`config.mk`:
```
export PLATFORM = asap7
export DESIGN_NAME = mem_arbiter
export DESIGN_NICKNAME = d
export VERILOG_FILES = /design/src/rtl/mem_arbiter.sv
export SDC_FILE = /design/constraint.sdc
export NUM_CORES = 1
export LEC_CHECK = 0
export BUFFER_PORTS_ARGS = -buffer_cell BUFx2_ASAP7_75t_R
export CORE_AREA = 1 1 11.1 8.3
export CORNER = TC
export DETAILED_ROUTE_END_ITERATION = 16
export DIE_AREA = 0 0 12.1 9.3
export GPL_ROUTABILITY_DRIVEN = 0
export GPL_TIMING_DRIVEN = 0
export PLACE_DENSITY = 0.89
export REMOVE_ABC_BUFFERS = 1
export SKIP_LAST_GASP = 1
export SYNTH_ARGS = -nofsm -noshare
export SYNTH_HDL_FRONTEND = slang
export SYNTH_SLANG_ARGS = --single-unit
```
`constraint.sdc`:
```
# times in ps, capacitances in fF
create_clock -name CLK -period 220 [get_ports CLK]
set_input_delay 44 -clock CLK [delete_from_list [all_inputs] [get_ports CLK]]
set_output_delay 44 -clock CLK [all_outputs]
set_load 0.5 [all_outputs]
```
`src/rtl/mem_arbiter.sv`:
```
// mem_arbiter: shares one RAM port between instruction and data requesters, data first; grant edge
// then ram_rdy cycle (min 2 cycles); optional ARB_STARVE_GUARD_EN lets iREN win after STREAK_MAX data grants.
module mem_arbiter #(
   parameter int ADDR_W     = 32,
   parameter int DATA_W     = 32,
   parameter int STREAK_MAX = 4
) (
   input  logic              CLK,
   input  logic              nRST,
   input  logic              iREN,
   input  logic [ADDR_W-1:0] iaddr,
   input  logic              dREN,
   input  logic              dWEN,
   input  logic [ADDR_W-1:0] daddr,
   input  logic [DATA_W-1:0] dstore,
   input  logic              ram_rdy,
   input  logic [DATA_W-1:0] ramload,
   output logic              ramREN,
   output logic              ramWEN,
   output logic [ADDR_W-1:0] ramaddr,
   output logic [DATA_W-1:0] ramstore,
   output logic              iwait,
   output logic              dwait,
   output logic [DATA_W-1:0] iload,
   output logic [DATA_W-1:0] dload
);

   typedef enum logic [1:0] {IDLE, IGNT, DGNT} state_t;

   state_t state_q, state_d;
   logic   d_req;
   logic   i_done;
   logic   d_done;
   logic   guard;

   assign d_req  = dREN | dWEN;
   assign i_done = (state_q == IGNT) & ram_rdy;
   assign d_done = (state_q == DGNT) & ram_rdy;

`ifdef ARB_STARVE_GUARD_EN
   localparam int SW = $clog2(STREAK_MAX + 1);
   logic [SW-1:0] streak_q, streak_d;

   assign guard = iREN & (streak_q == SW'(STREAK_MAX));

   always_comb begin
      streak_d = streak_q;
      if (!iREN || i_done)
         streak_d = '0;
      else if (d_done && streak_q != SW'(STREAK_MAX))
         streak_d = streak_q + 1'b1;
   end

   always_ff @(posedge CLK) begin
      if (!nRST) streak_q <= '0;
      else       streak_q <= streak_d;
   end
`else
   assign guard = 1'b0;
`endif

   // A grant ends on completion or when its owner withdraws the request (abort).
   always_comb begin
      state_d = state_q;
      case (state_q)
         IDLE: begin
            if (d_req && !guard) state_d = DGNT;
            else if (iREN)       state_d = IGNT;
         end
         IGNT:    if (ram_rdy || !iREN)  state_d = IDLE;
         DGNT:    if (ram_rdy || !d_req) state_d = IDLE;
         default: state_d = IDLE;
      endcase
   end

   always_ff @(posedge CLK) begin
      if (!nRST) state_q <= IDLE;
      else       state_q <= state_d;
   end

   always_comb begin
      ramREN   = 1'b0;
      ramWEN   = 1'b0;
      ramaddr  = '0;
      ramstore = '0;
      iwait    = iREN;
      dwait    = d_req;
      iload    = '0;
      dload    = '0;
      case (state_q)
         IGNT: begin
            ramREN  = 1'b1;
            ramaddr = iaddr;
            iwait   = iREN & ~ram_rdy;
            if (ram_rdy) iload = ramload;
         end
         DGNT: begin
            // A simultaneous read and write is serviced as a write.
            ramWEN   = dWEN;
            ramREN   = dREN & ~dWEN;
            ramaddr  = daddr;
            ramstore = dstore;
            dwait    = d_req & ~ram_rdy;
            if (ram_rdy) dload = ramload;
         end
         default: ;
      endcase
   end

endmodule

```
## Yosys cells after proc, flatten, opt, wreduce, memory -nomap -nowiden

Index checks and enable logic that the tools add are counted.
Widths: inputs -> output; s select.

| storage, ports and cells | value |
|---|---|
| register bits after elaboration | 2 |
| bits in latches | 0 |
| bits in writable memories | 0 |
| bits in read-only memories | 0 |
| output and inout port bits | 132 |
| memories | 0 |

| cells by class | value |
|---|---|
| $add $sub $neg | 0 |
| multiply operators | 0 |
| divide/modulo/power cells | 0 |
| order comparisons | 0 |
| equal/unequal tests | 5 |
| shift-type cells | 0 |
| muxes and demuxes | 14 |
| bitwise logic cells | 6 |
| reductions and logical operators | 6 |

Operators with widths:

| cell | count |
|---|---|
| $mux 32 | 4 |
| $pmux 32 s2 | 1 |
| $mux 2 | 4 |
| $pmux 2 s3 | 1 |
| $ne 2x1->1 const B | 2 |
| $and 1x1->1 | 3 |
| $mux 1 | 3 |
| $ne 3x3->1 const B | 1 |
| $reduce_and 3->1 | 1 |
| $eq 2x1->1 const B | 1 |
| $eq 2x2->1 const B | 1 |
| $logic_not 1->1 | 2 |
| $logic_not 2->1 | 1 |
| $logic_or 1x1->1 | 2 |
| $not 1->1 | 2 |
| $pmux 1 s2 | 1 |
| $or 1x1->1 | 1 |

## Depth between registers and ports, before layout

Gate-level depths: netlist of run 1.

| logic depth | value |
|---|---|
| depth in word-level cells | 5 |
| gate-level depth with buffers | 5 |
| mapped depth without buffers | 3 |

## Worst setup path after synthesis of run 1

OpenSTA, ideal clock, no wires.

| timing path | value |
|---|---|
| kind | flip-flop to output port |
| start | register state_q[1] |
| end | output dload[10] |
| arrival | 174.2 ps |
| data required time | 176.0 ps |
| slack | 1.8 ps |
| cell stages (with the launch flop) | 6 |
| buffers on the path | 2 |
| cells stage by stage | DFFHQNx1 INVx3 AND2x4 BUFx12f BUFx6f AND3x2 |

| between the ends | value |
|---|---|
| longest elaborated chain between the ends | 2 |

Ends and longest elaborated chain:

| item | RTL line | RTL |
|---|---|---|
| from (decl) | 30 | `state_t state_q, state_d;` |
| from (signal assigned) | 78 | `else state_q <= state_d;` |
| $eq 2x2->1 | 90 | `case (state_q)` |
| $mux 32 | 90 |  |
| to (decl) | 25 | `output logic [DATA_W-1:0] dload` |

Every way passes these cells.

## Worst setup path in the final report of run 1

| timing path | value |
|---|---|
| start | register state_q[0] |
| end | output ramstore[12] |

| between the ends | value |
|---|---|
| longest elaborated chain between the ends | 2 |

Ends and longest elaborated chain:

| item | RTL line | RTL |
|---|---|---|
| $eq 2x2->1 | 90 |  |
| $mux 32 | 90 |  |
| to (decl) | 21 | `output logic [DATA_W-1:0] ramstore,` |

Every way passes these cells.

==> results of run 1 <==
-- final timing paths --
kind | from | depth (start not counted) | to | slack (ps)
max reg2reg | state_q[0] | 5 | state_q[1] | 8
max | state_q[0] | 5 | ramstore[12] | -44
min | dREN | 3 | state_q[0] | 56
min reg2reg | state_q[0] | 2 | state_q[0] | 106
-- logic make-up (layout without fill, tap and decap cells) --
group,Yosys count,count (layout),share of synthesized area
and+or+nand+nor,105,118,0.534
DFF,2,2,0.0323
AOI/OAI and AO/OA,37,37,0.287
buffers and inverters,29,289,0.147
-- through the flow --
stage,area (sq um),utilization
after global routing,42.5,0.603
after CTS,41.7,0.592
after floorplan,15.7,-
after global placement,36.5,0.518
final,42.5,0.603
after detailed placement,36.5,0.518
-- routing by layer --
| layer | routed length (um) | track usage | up-vias |
|---|---|---|---|
| M1 | - | - | 1190 |
| M2 | 381 | 0.233 | 1543 |
| M3 | 478 | 0.216 | 358 |
| M4 | 189 | 0.0654 | 136 |
| M5 | 109 | 0.0621 | 0 |
| M6 | 0 | 0 | 0 |
| M7 | 0 | 0 | - |
-- final cells by class --
type	count	area [sq um]
fillers	377	28.0
multi-input cells	155	17.1
well taps	52	1.52
repair inverters	2	0.175
clock buffers	3	0.219
flip-flops and latches	2	0.627
inverters	5	0.335
repair buffers	279	22.6
-- timing repair --
action / in CTS / in global routing
setup buffers: 11 / 0
gates cloned: 17 / 1
endpoints found under the setup margin: 134 / 132
pin swaps: 29 / 28
resized for setup: 74 / 21
-- power by group through the flow --
| stage | clock (uW) | sequential [uW] | combinational [uW] |
|---|---|---|---|
| after detailed placement | 0 | 14.2 | 132 |
| after global routing | 20.9 | 12.7 | 174 |
| after floorplan | 0 | 13.8 | 46.5 |
| after CTS | 19.9 | 12.6 | 162 |
| after global placement | 0 | 14.1 | 130 |
| final | 19.7 | 12.7 | 167 |
-- synth_stat cells, types with 2 or more instances --
| master | number | area, sq um |
|---|---|---|
| AND2x2 | 34 | 2.97 |
| AND3x1 | 46 | 4.02 |
| AND3x2 | 20 | 2.04 |
| AO22x1 | 2 | 0.262 |
| AO22x2 | 30 | 4.37 |
| BUFx2 | 12 | 0.875 |
| BUFx3 | 6 | 0.525 |
| BUFx6f | 5 | 0.729 |
| DFFHQNx1 | 2 | 0.583 |
| INVx1 | 3 | 0.131 |
| NOR2x1 | 2 | 0.175 |
| OA211x2 | 2 | 0.233 |
-- critical path, cell delays in order, from the launching register on --
cell	delay, ps
DFFHQNx3	78
BUFx6f	31
BUFx12f	22
BUFx12f	19
AND3x1	16
BUFx2	18
==> results.toml, run 1 <==
[placement]
port_buffers = 265
pre_cts_ws_ps = -143
dp.cells = 466
post-dp-hpwl_um = 839

[floorplanning]
core_sq_um = 70.5
die_h_um = 9.30
die_w_um = 12.1
start_util = 0.256
rows = 26
dieArea_sq_um = 113
io_pins = 266

[grt]
grt_pass1_vias = 3159
grt_overflow = 0
grt_first_pass_wirelength_um = 1700
grt_max_degree = 40
track_usage = 0.117

[min_path]
hold_class = "in2reg"

[sta]
setup_viol = 132
finalMaxSlewViolations = 0
rsz0062_at_grt = "true"
setup_ws_ps = -43.6
tightest_slew_ps = 108
slew_headroom = 0.661
worst_hold_slack_ps = 55.6
fin_crit_ps = 264
max_freq_mhz = 3790
finalCritPeriodShare = 1.20
final.setup.tns_ps = -5084
final_hold_viol_count = 0
finalClockSkew_ps = 0.764

[cells_and_area]
largest_reg_flops = 2
area_delta_synth_final_pct = 136
top_register = "state_q"
layout_commonest_cell = "BUFx2"
biggestRegsByFlops = "state_q x2"
final_cell_mix = "BUFx2, BUFx3, AND3x1, AND2x2, AO22x2"
diodes = 0
drive_above_1_share = 0.874
stdcell_count = 498
nets = 582

[run]
maxCapViolations = 0

[cts]
ctsHtreeMaxLevel = 1
cts_root_buf = "BUFx2"
cts_made_buffers = 3
clock_sink_count = 2
cts_tree = "done"
clockBufferDepth = 2
insertion_delay_ps = 33
clkTransAtPathRegs_ps = 7
cts_hold_buf = 0

[power_and_ir_drop]
leakagePower_uw = 0.0526
switchingPower_uw = 67.9
switching_share = 0.341
irDropWorstVdd_v = 0.00157
combPwrFrac = 0.838
clkPwrFrac = 0.099
cellInternalPower_uw = 131
pwr-share-seq = 0.064
power.density_nw_per_um2 = 4690
finalPower_uw = 199

[outcome]
status = "finished with violations"
violations = "negative setup slack"

[routing]
vias_per_cell = 6.48
wirelength_um = 1160
antenna_left = 0
vias = 3227
dr.pass1.iters = 4
drt_iter0_drc = 60
drt_drc_violations_left = 0
wl_per_cell_um = 2.33

[setup_path]
crit_arrival_ps = 220
crit_required_ps = 176
worstSetupPathType = "reg2out"
path_max_fanout = 9
start_kind = "flop"
endpoint_kind = "output pin"

[logic_synthesis]
ys_types = 21
synth-async-reset-ratio = 0
ys_ff_latch = 2
netlist_instances = 173
syn_area_sq_um = 18.1
avgSynthCellArea_sq_um = 0.104
ys.flop_type = "DFFHQNx1"
ys_seq_area_frac = 0.0323
yosysWarnings = 1
Note: power is estimated with default switching activity, not from simulation.
==> inputs of run 2 (changes only) <==
==> config.mk (replaced) <==
export PLATFORM = asap7
export DESIGN_NAME = mem_arbiter
export DESIGN_NICKNAME = d
export VERILOG_FILES = /design/src/rtl/mem_arbiter.sv
export SDC_FILE = /design/constraint.sdc
export NUM_CORES = 1
export LEC_CHECK = 0
export CORE_AREA = 1 1 8.2 8.4
export CORNER = TC
export DETAILED_ROUTE_END_ITERATION = 16
export DIE_AREA = 0 0 9.2 9.4
export DONT_BUFFER_PORTS = 1
export GPL_ROUTABILITY_DRIVEN = 0
export GPL_TIMING_DRIVEN = 0
export PLACE_DENSITY = 0.65
export SKIP_LAST_GASP = 1
export SYNTH_ARGS = -nofsm -noshare
export SYNTH_HDL_FRONTEND = slang
export SYNTH_SLANG_ARGS = --single-unit
==> run 2 against run 1 <==
The flow still finishes with violations (negative setup slack). Routed wire length decreased by 31%. Final cell count decreased by 51%. Largest cell class is now multi-input combinational cells. Utilization decreased by 11 points. Sequential power decreased by 5%. Critical path type unchanged.
==> results.toml, run 2 (synthesis gave the netlist of run 1 again) <==
[outcome]
status = "finished with violations"
violations = "negative setup slack"

[cells_and_area]
largest_reg_flops = 2
biggestRegsByFlops = "state_q x2"
diodes = 0
fill_cells = 238
area_delta_synth_final_pct = 41.9
final_util = 0.493
layout_commonest_cell = "AND3x1"
drive_above_1_share = 0.712
final_cell_mix = "AND3x1, AND2x4, AO22x2, BUFx6f, AND3x2"
top_register = "state_q"
nets = 327

[setup_path]
cp_common_cell = "BUFx6f"
timing.critical_path.slowest_stage_cell = "DFFHQNx1"
crit_arrival_ps = 199
start_kind = "flop"
endpoint_kind = "output pin"
worstPathBufferInverterCount = 3
cp_cell_sequence = "BUFx6f -> AND2x4 -> BUFx12f -> BUFx6f -> AND3x2"
worstSetupPathType = "reg2out"
crit_required_ps = 176
path_max_fanout = 8
path_delay_family = "buffers and inverters"
crit_path_max_incr_delay_ps = 51

[floorplanning]
die_w_um = 9.20
die_h_um = 9.40
start_util = 0.348
core_sq_um = 52.0
io_pins = 266
dieArea_sq_um = 86.5
rows = 27

[routing]
drt_drc_violations_left = 0
drt_iter0_drc = 26
wl_per_cell_um = 3.28
wl_m3_um = 300
vias = 1976
wirelength_um = 803
top_layer = "M5"
dr.pass1.iters = 2
dr_wl_m4_um = 175
antenna_left = 0
vias_per_cell = 8.07
wl_m2_um = 212

[sta]
fin_crit_ps = 243
finalCritPeriodShare = 1.11
rsz0062_at_grt = "true"
max_freq_mhz = 4110
finalClockSkew_ps = 0.812
worst_hold_slack_ps = 41.2
setup_viol = 128
finalMaxSlewViolations = 0
slew_headroom = 0.862
tightest_slew_ps = 44.3
final_hold_viol_count = 0
final.setup.tns_ps = -2050
setup_ws_ps = -23.4

[grt]
track_usage = 0.0969
grt_max_degree = 11
grt_first_pass_wirelength_um = 1050
grt_pass1_vias = 2035
grt_overflow = 0

[cts]
cts_made_buffers = 3
ctsHtreeMaxLevel = 1
clock_sink_count = 2
cts_root_buf = "BUFx2"
clockBufferDepth = 2
clkTransAtPathRegs_ps = 7
cts_tree = "done"
insertion_delay_ps = 32

[placement]
port_buffers = 0
post-dp-hpwl_um = 651

[power_and_ir_drop]
irDropWorstVdd_v = 0.00142
leakagePower_uw = 0.0327
power.density_nw_per_um2 = 4720

[min_path]
hold_class = "in2reg"

[run]
maxCapViolations = 0

[logic_synthesis]
synth_nets = 307
[run 2: layout make-up]
type / count / area, sq um / area share
buffer: 24 / 3.41 / 0.133
clock buffer: 3 / 0.219 / 0.00853
inverter: 5 / 0.277 / 0.0108
multi-input combinational: 143 / 17.8 / 0.693
sequential: 2 / 0.583 / 0.0228
tap: 54 / 1.57 / 0.0614
timing repair buffer: 14 / 1.81 / 0.0705
[run 2: path summary, 6_finish.rpt]
check                                start         end  slack, ps  cells after the start
worst max-delay path            state_q[0]   dload[11]        -23                      5
worst min-delay path                  dREN  state_q[0]         41                      2
worst max register to register  state_q[1]  state_q[0]         67                      3
worst min register to register  state_q[1]  state_q[1]         94                      2
[run 2: what timing repair did]
action | 4_1_cts | 5_1_grt
endpoints found under the hold margin | 0 | 0
setup endpoints to repair | 129 | 129
setup buffers | 5 | 3
hold buffers | 0 | 0
gates resized for setup | 50 | 45
pin swaps | 6 | 32
gates cloned | 6 | 2
[run 2: per-layer routing]
layer,GRT usage,vias to the layer above
M7,0,-
M5,0.0777,0
M3,0.159,315
M4,0.0983,138
M2,0.154,857
M6,0,0
M1,-,666
[run 2: through the flow]
step	total power, uW	instance area (sq um)	instances	setup WS (ps)
finish	121	25.6	245	-23.4
global route	126	25.6	245	-29.2
CTS	115	22.5	241	-22.8
detailed placement	82.8	19.6	227	-10.2
global placement	82.4	19.6	227	-10.6
floorplan	75.3	18.1	173	1.75
[run 2: report_power, final]
| part | internal [uW] | leakage, uW | switching [uW] |
|---|---|---|---|
| Clock | 13.6 | 0.000205 | 5.51 |
| Sequential | 11.6 | 0.000450 | 0.511 |
| Combinational | 52.5 | 0.0320 | 37.1 |
==> inputs of run 3 (changes only) <==
--- a/config.mk
+++ b/config.mk
@@ -5,14 +5,13 @@
 export SDC_FILE = /design/constraint.sdc
 export NUM_CORES = 1
 export LEC_CHECK = 0
-export CORE_AREA = 1 1 8.2 8.4
+export CORE_AREA = 1 1 8.3 8.5
 export CORNER = TC
 export DETAILED_ROUTE_END_ITERATION = 16
-export DIE_AREA = 0 0 9.2 9.4
+export DIE_AREA = 0 0 9.3 9.5
 export DONT_BUFFER_PORTS = 1
 export GPL_ROUTABILITY_DRIVEN = 0
 export GPL_TIMING_DRIVEN = 0
-export PLACE_DENSITY = 0.65
 export SKIP_LAST_GASP = 1
 export SYNTH_ARGS = -nofsm -noshare
 export SYNTH_HDL_FRONTEND = slang
==> run 3 against run 2 <==
Die area grew 2.2%. The flow still finishes with violations (negative setup slack). Critical path depth is the same. Final cell count shrank 2.4%. Highest routed layer unchanged. Clock skew grew 0.36 ps. Utilization shrank 7.1 points. Clock-buffer cell count is the same.
==> results.toml, run 3 (synthesis gave the netlist of run 1 again) <==
[routing]
wirelength_um = 739
wl_m2_um = 199
dr_wl_m4_um = 174
wl_per_cell_um = 3.09
drt_drc_violations_left = 0
vias_per_cell = 7.92
vias = 1893
antenna_left = 0
wl_m3_um = 248
drt_iter0_drc = 32
dr.pass1.iters = 4

[min_path]
hold_class = "in2reg"
min_from = "dREN"

[setup_path]
path_max_fanout = 10
r2r-start = "state_q[1]"
ff2ff_setup_slack_ps = 67
crit_start = "state_q[1]"
crit_required_ps = 176
endpoint_kind = "output pin"
worstSetupPathType = "reg2out"
crit_arrival_ps = 204
start_kind = "flop"

[floorplanning]
start_util = 0.342
core_sq_um = 52.8
die_w_um = 9.30
die_h_um = 9.50
rows = 27
dieArea_sq_um = 88.4
io_pins = 266

[cells_and_area]
diodes = 0
final_cell_mix = "AND3x1, AO22x2, AND2x2, AND3x2, BUFx6f"
biggestRegsByFlops = "state_q x2"
area_delta_synth_final_pct = 23.2
top_register = "state_q"
fill_cells = 252
nets = 321
drive_above_1_share = 0.692
multi_input_area_sq_um = 15.5
largest_reg_flops = 2
register_area_sq_um = 0.583
layout_commonest_cell = "AND3x1"

[sta]
rsz0062_at_grt = "true"
final.setup.tns_ps = -2659
setup_viol = 129
finalCritPeriodShare = 1.13
finalMaxSlewViolations = 0
finalClockSkew_ps = 1.17
final_hold_viol_count = 0
slew_headroom = 0.856
fin_crit_ps = 248
setup_ws_ps = -27.9
max_freq_mhz = 4030
tightest_slew_ps = 46.1
worst_hold_slack_ps = 41.0

[cts]
cts_hold_buf = 0
ctsHtreeMaxLevel = 1
insertion_delay_ps = 33
clockBufferDepth = 2
cts_root_buf = "BUFx2"
clkTransAtPathRegs_ps = 8
cts_tree = "done"
clock_sink_count = 2
cts_made_buffers = 3

[grt]
grt_overflow = 0
grt_first_pass_wirelength_um = 995
grt_max_degree = 11
track_usage = 0.0894
grt_pass1_vias = 1976

[outcome]
violations = "negative setup slack"
status = "finished with violations"

[power_and_ir_drop]
leakagePower_uw = 0.0258
irDropWorstVdd_v = 0.00122
power.density_nw_per_um2 = 5050

[placement]
port_buffers = 0
post-dp-hpwl_um = 649

[run]
maxCapViolations = 0

[logic_synthesis]
synth_nets = 307
run 3: critical path: stages, from the launching register on:
cell      delay, ps
DFFHQNx1         65
INVx3            12
AND2x4           23
BUFx12f          19
BUFx6f           22
AO22x2           28
run 3: timing repair:
action | 4_1_cts | 5_1_grt
endpoints found under the setup margin | 129 | 129
resized for setup | 36 | 5
hold endpoints to repair | 0 | 0
setup buffers | 7 | 0
cloned | 2 | 0
pin swaps | 13 | 5
run 3: final timing paths:
| kind | to | cells after the start |
|---|---|---|
| worst max-delay path | ramaddr[12] | 5 |
| worst min-delay path | state_q[0] | 2 |
| worst max register to register | state_q[0] | 3 |
| worst min register to register | state_q[1] | 2 |
run 3: layout make-up:
cell class / instances / share of cell area
Multi-Input combinational cell: 142 / 0.695
Buffer: 24 / 0.143
Tap cell: 54 / 0.0707
Timing Repair Buffer: 9 / 0.0432
Sequential cell: 2 / 0.0262
Inverter: 5 / 0.0118
Clock buffer: 3 / 0.00982
run 3: metrics by stage:
step | utilization | instance area [sq um] | instances | power, uW | setup WS [ps]
finish | 0.422 | 22.3 | 239 | 112 | -27.9
global route | 0.422 | 22.3 | 239 | 117 | -33.6
CTS | 0.417 | 22.0 | 239 | 113 | -27.0
detailed placement | 0.372 | 19.6 | 227 | 83.2 | -11.3
global placement | 0.372 | 19.6 | 227 | 83.2 | -11.2
floorplan | - | 18.1 | 173 | 75.3 | 1.75
run 3: power by group:
group,switching (uW),internal [uW],leakage [uW]
sequential,0.747,11.6,0.000450
combinational,34.4,46.3,0.0251
clock,5.76,13.6,0.000205
run 3: per-layer routing:
| layer | vias to the layer above | track usage | part of all wire |
|---|---|---|---|
| M3 | 313 | 0.138 | 0.34 |
| M2 | 786 | 0.146 | 0.27 |
| M1 | 652 | - | - |
| M4 | 142 | 0.0946 | 0.24 |
| M7 | - | 0 | 0 |
| M5 | 0 | 0.0726 | 0.16 |
| M6 | 0 | 0 | 0 |
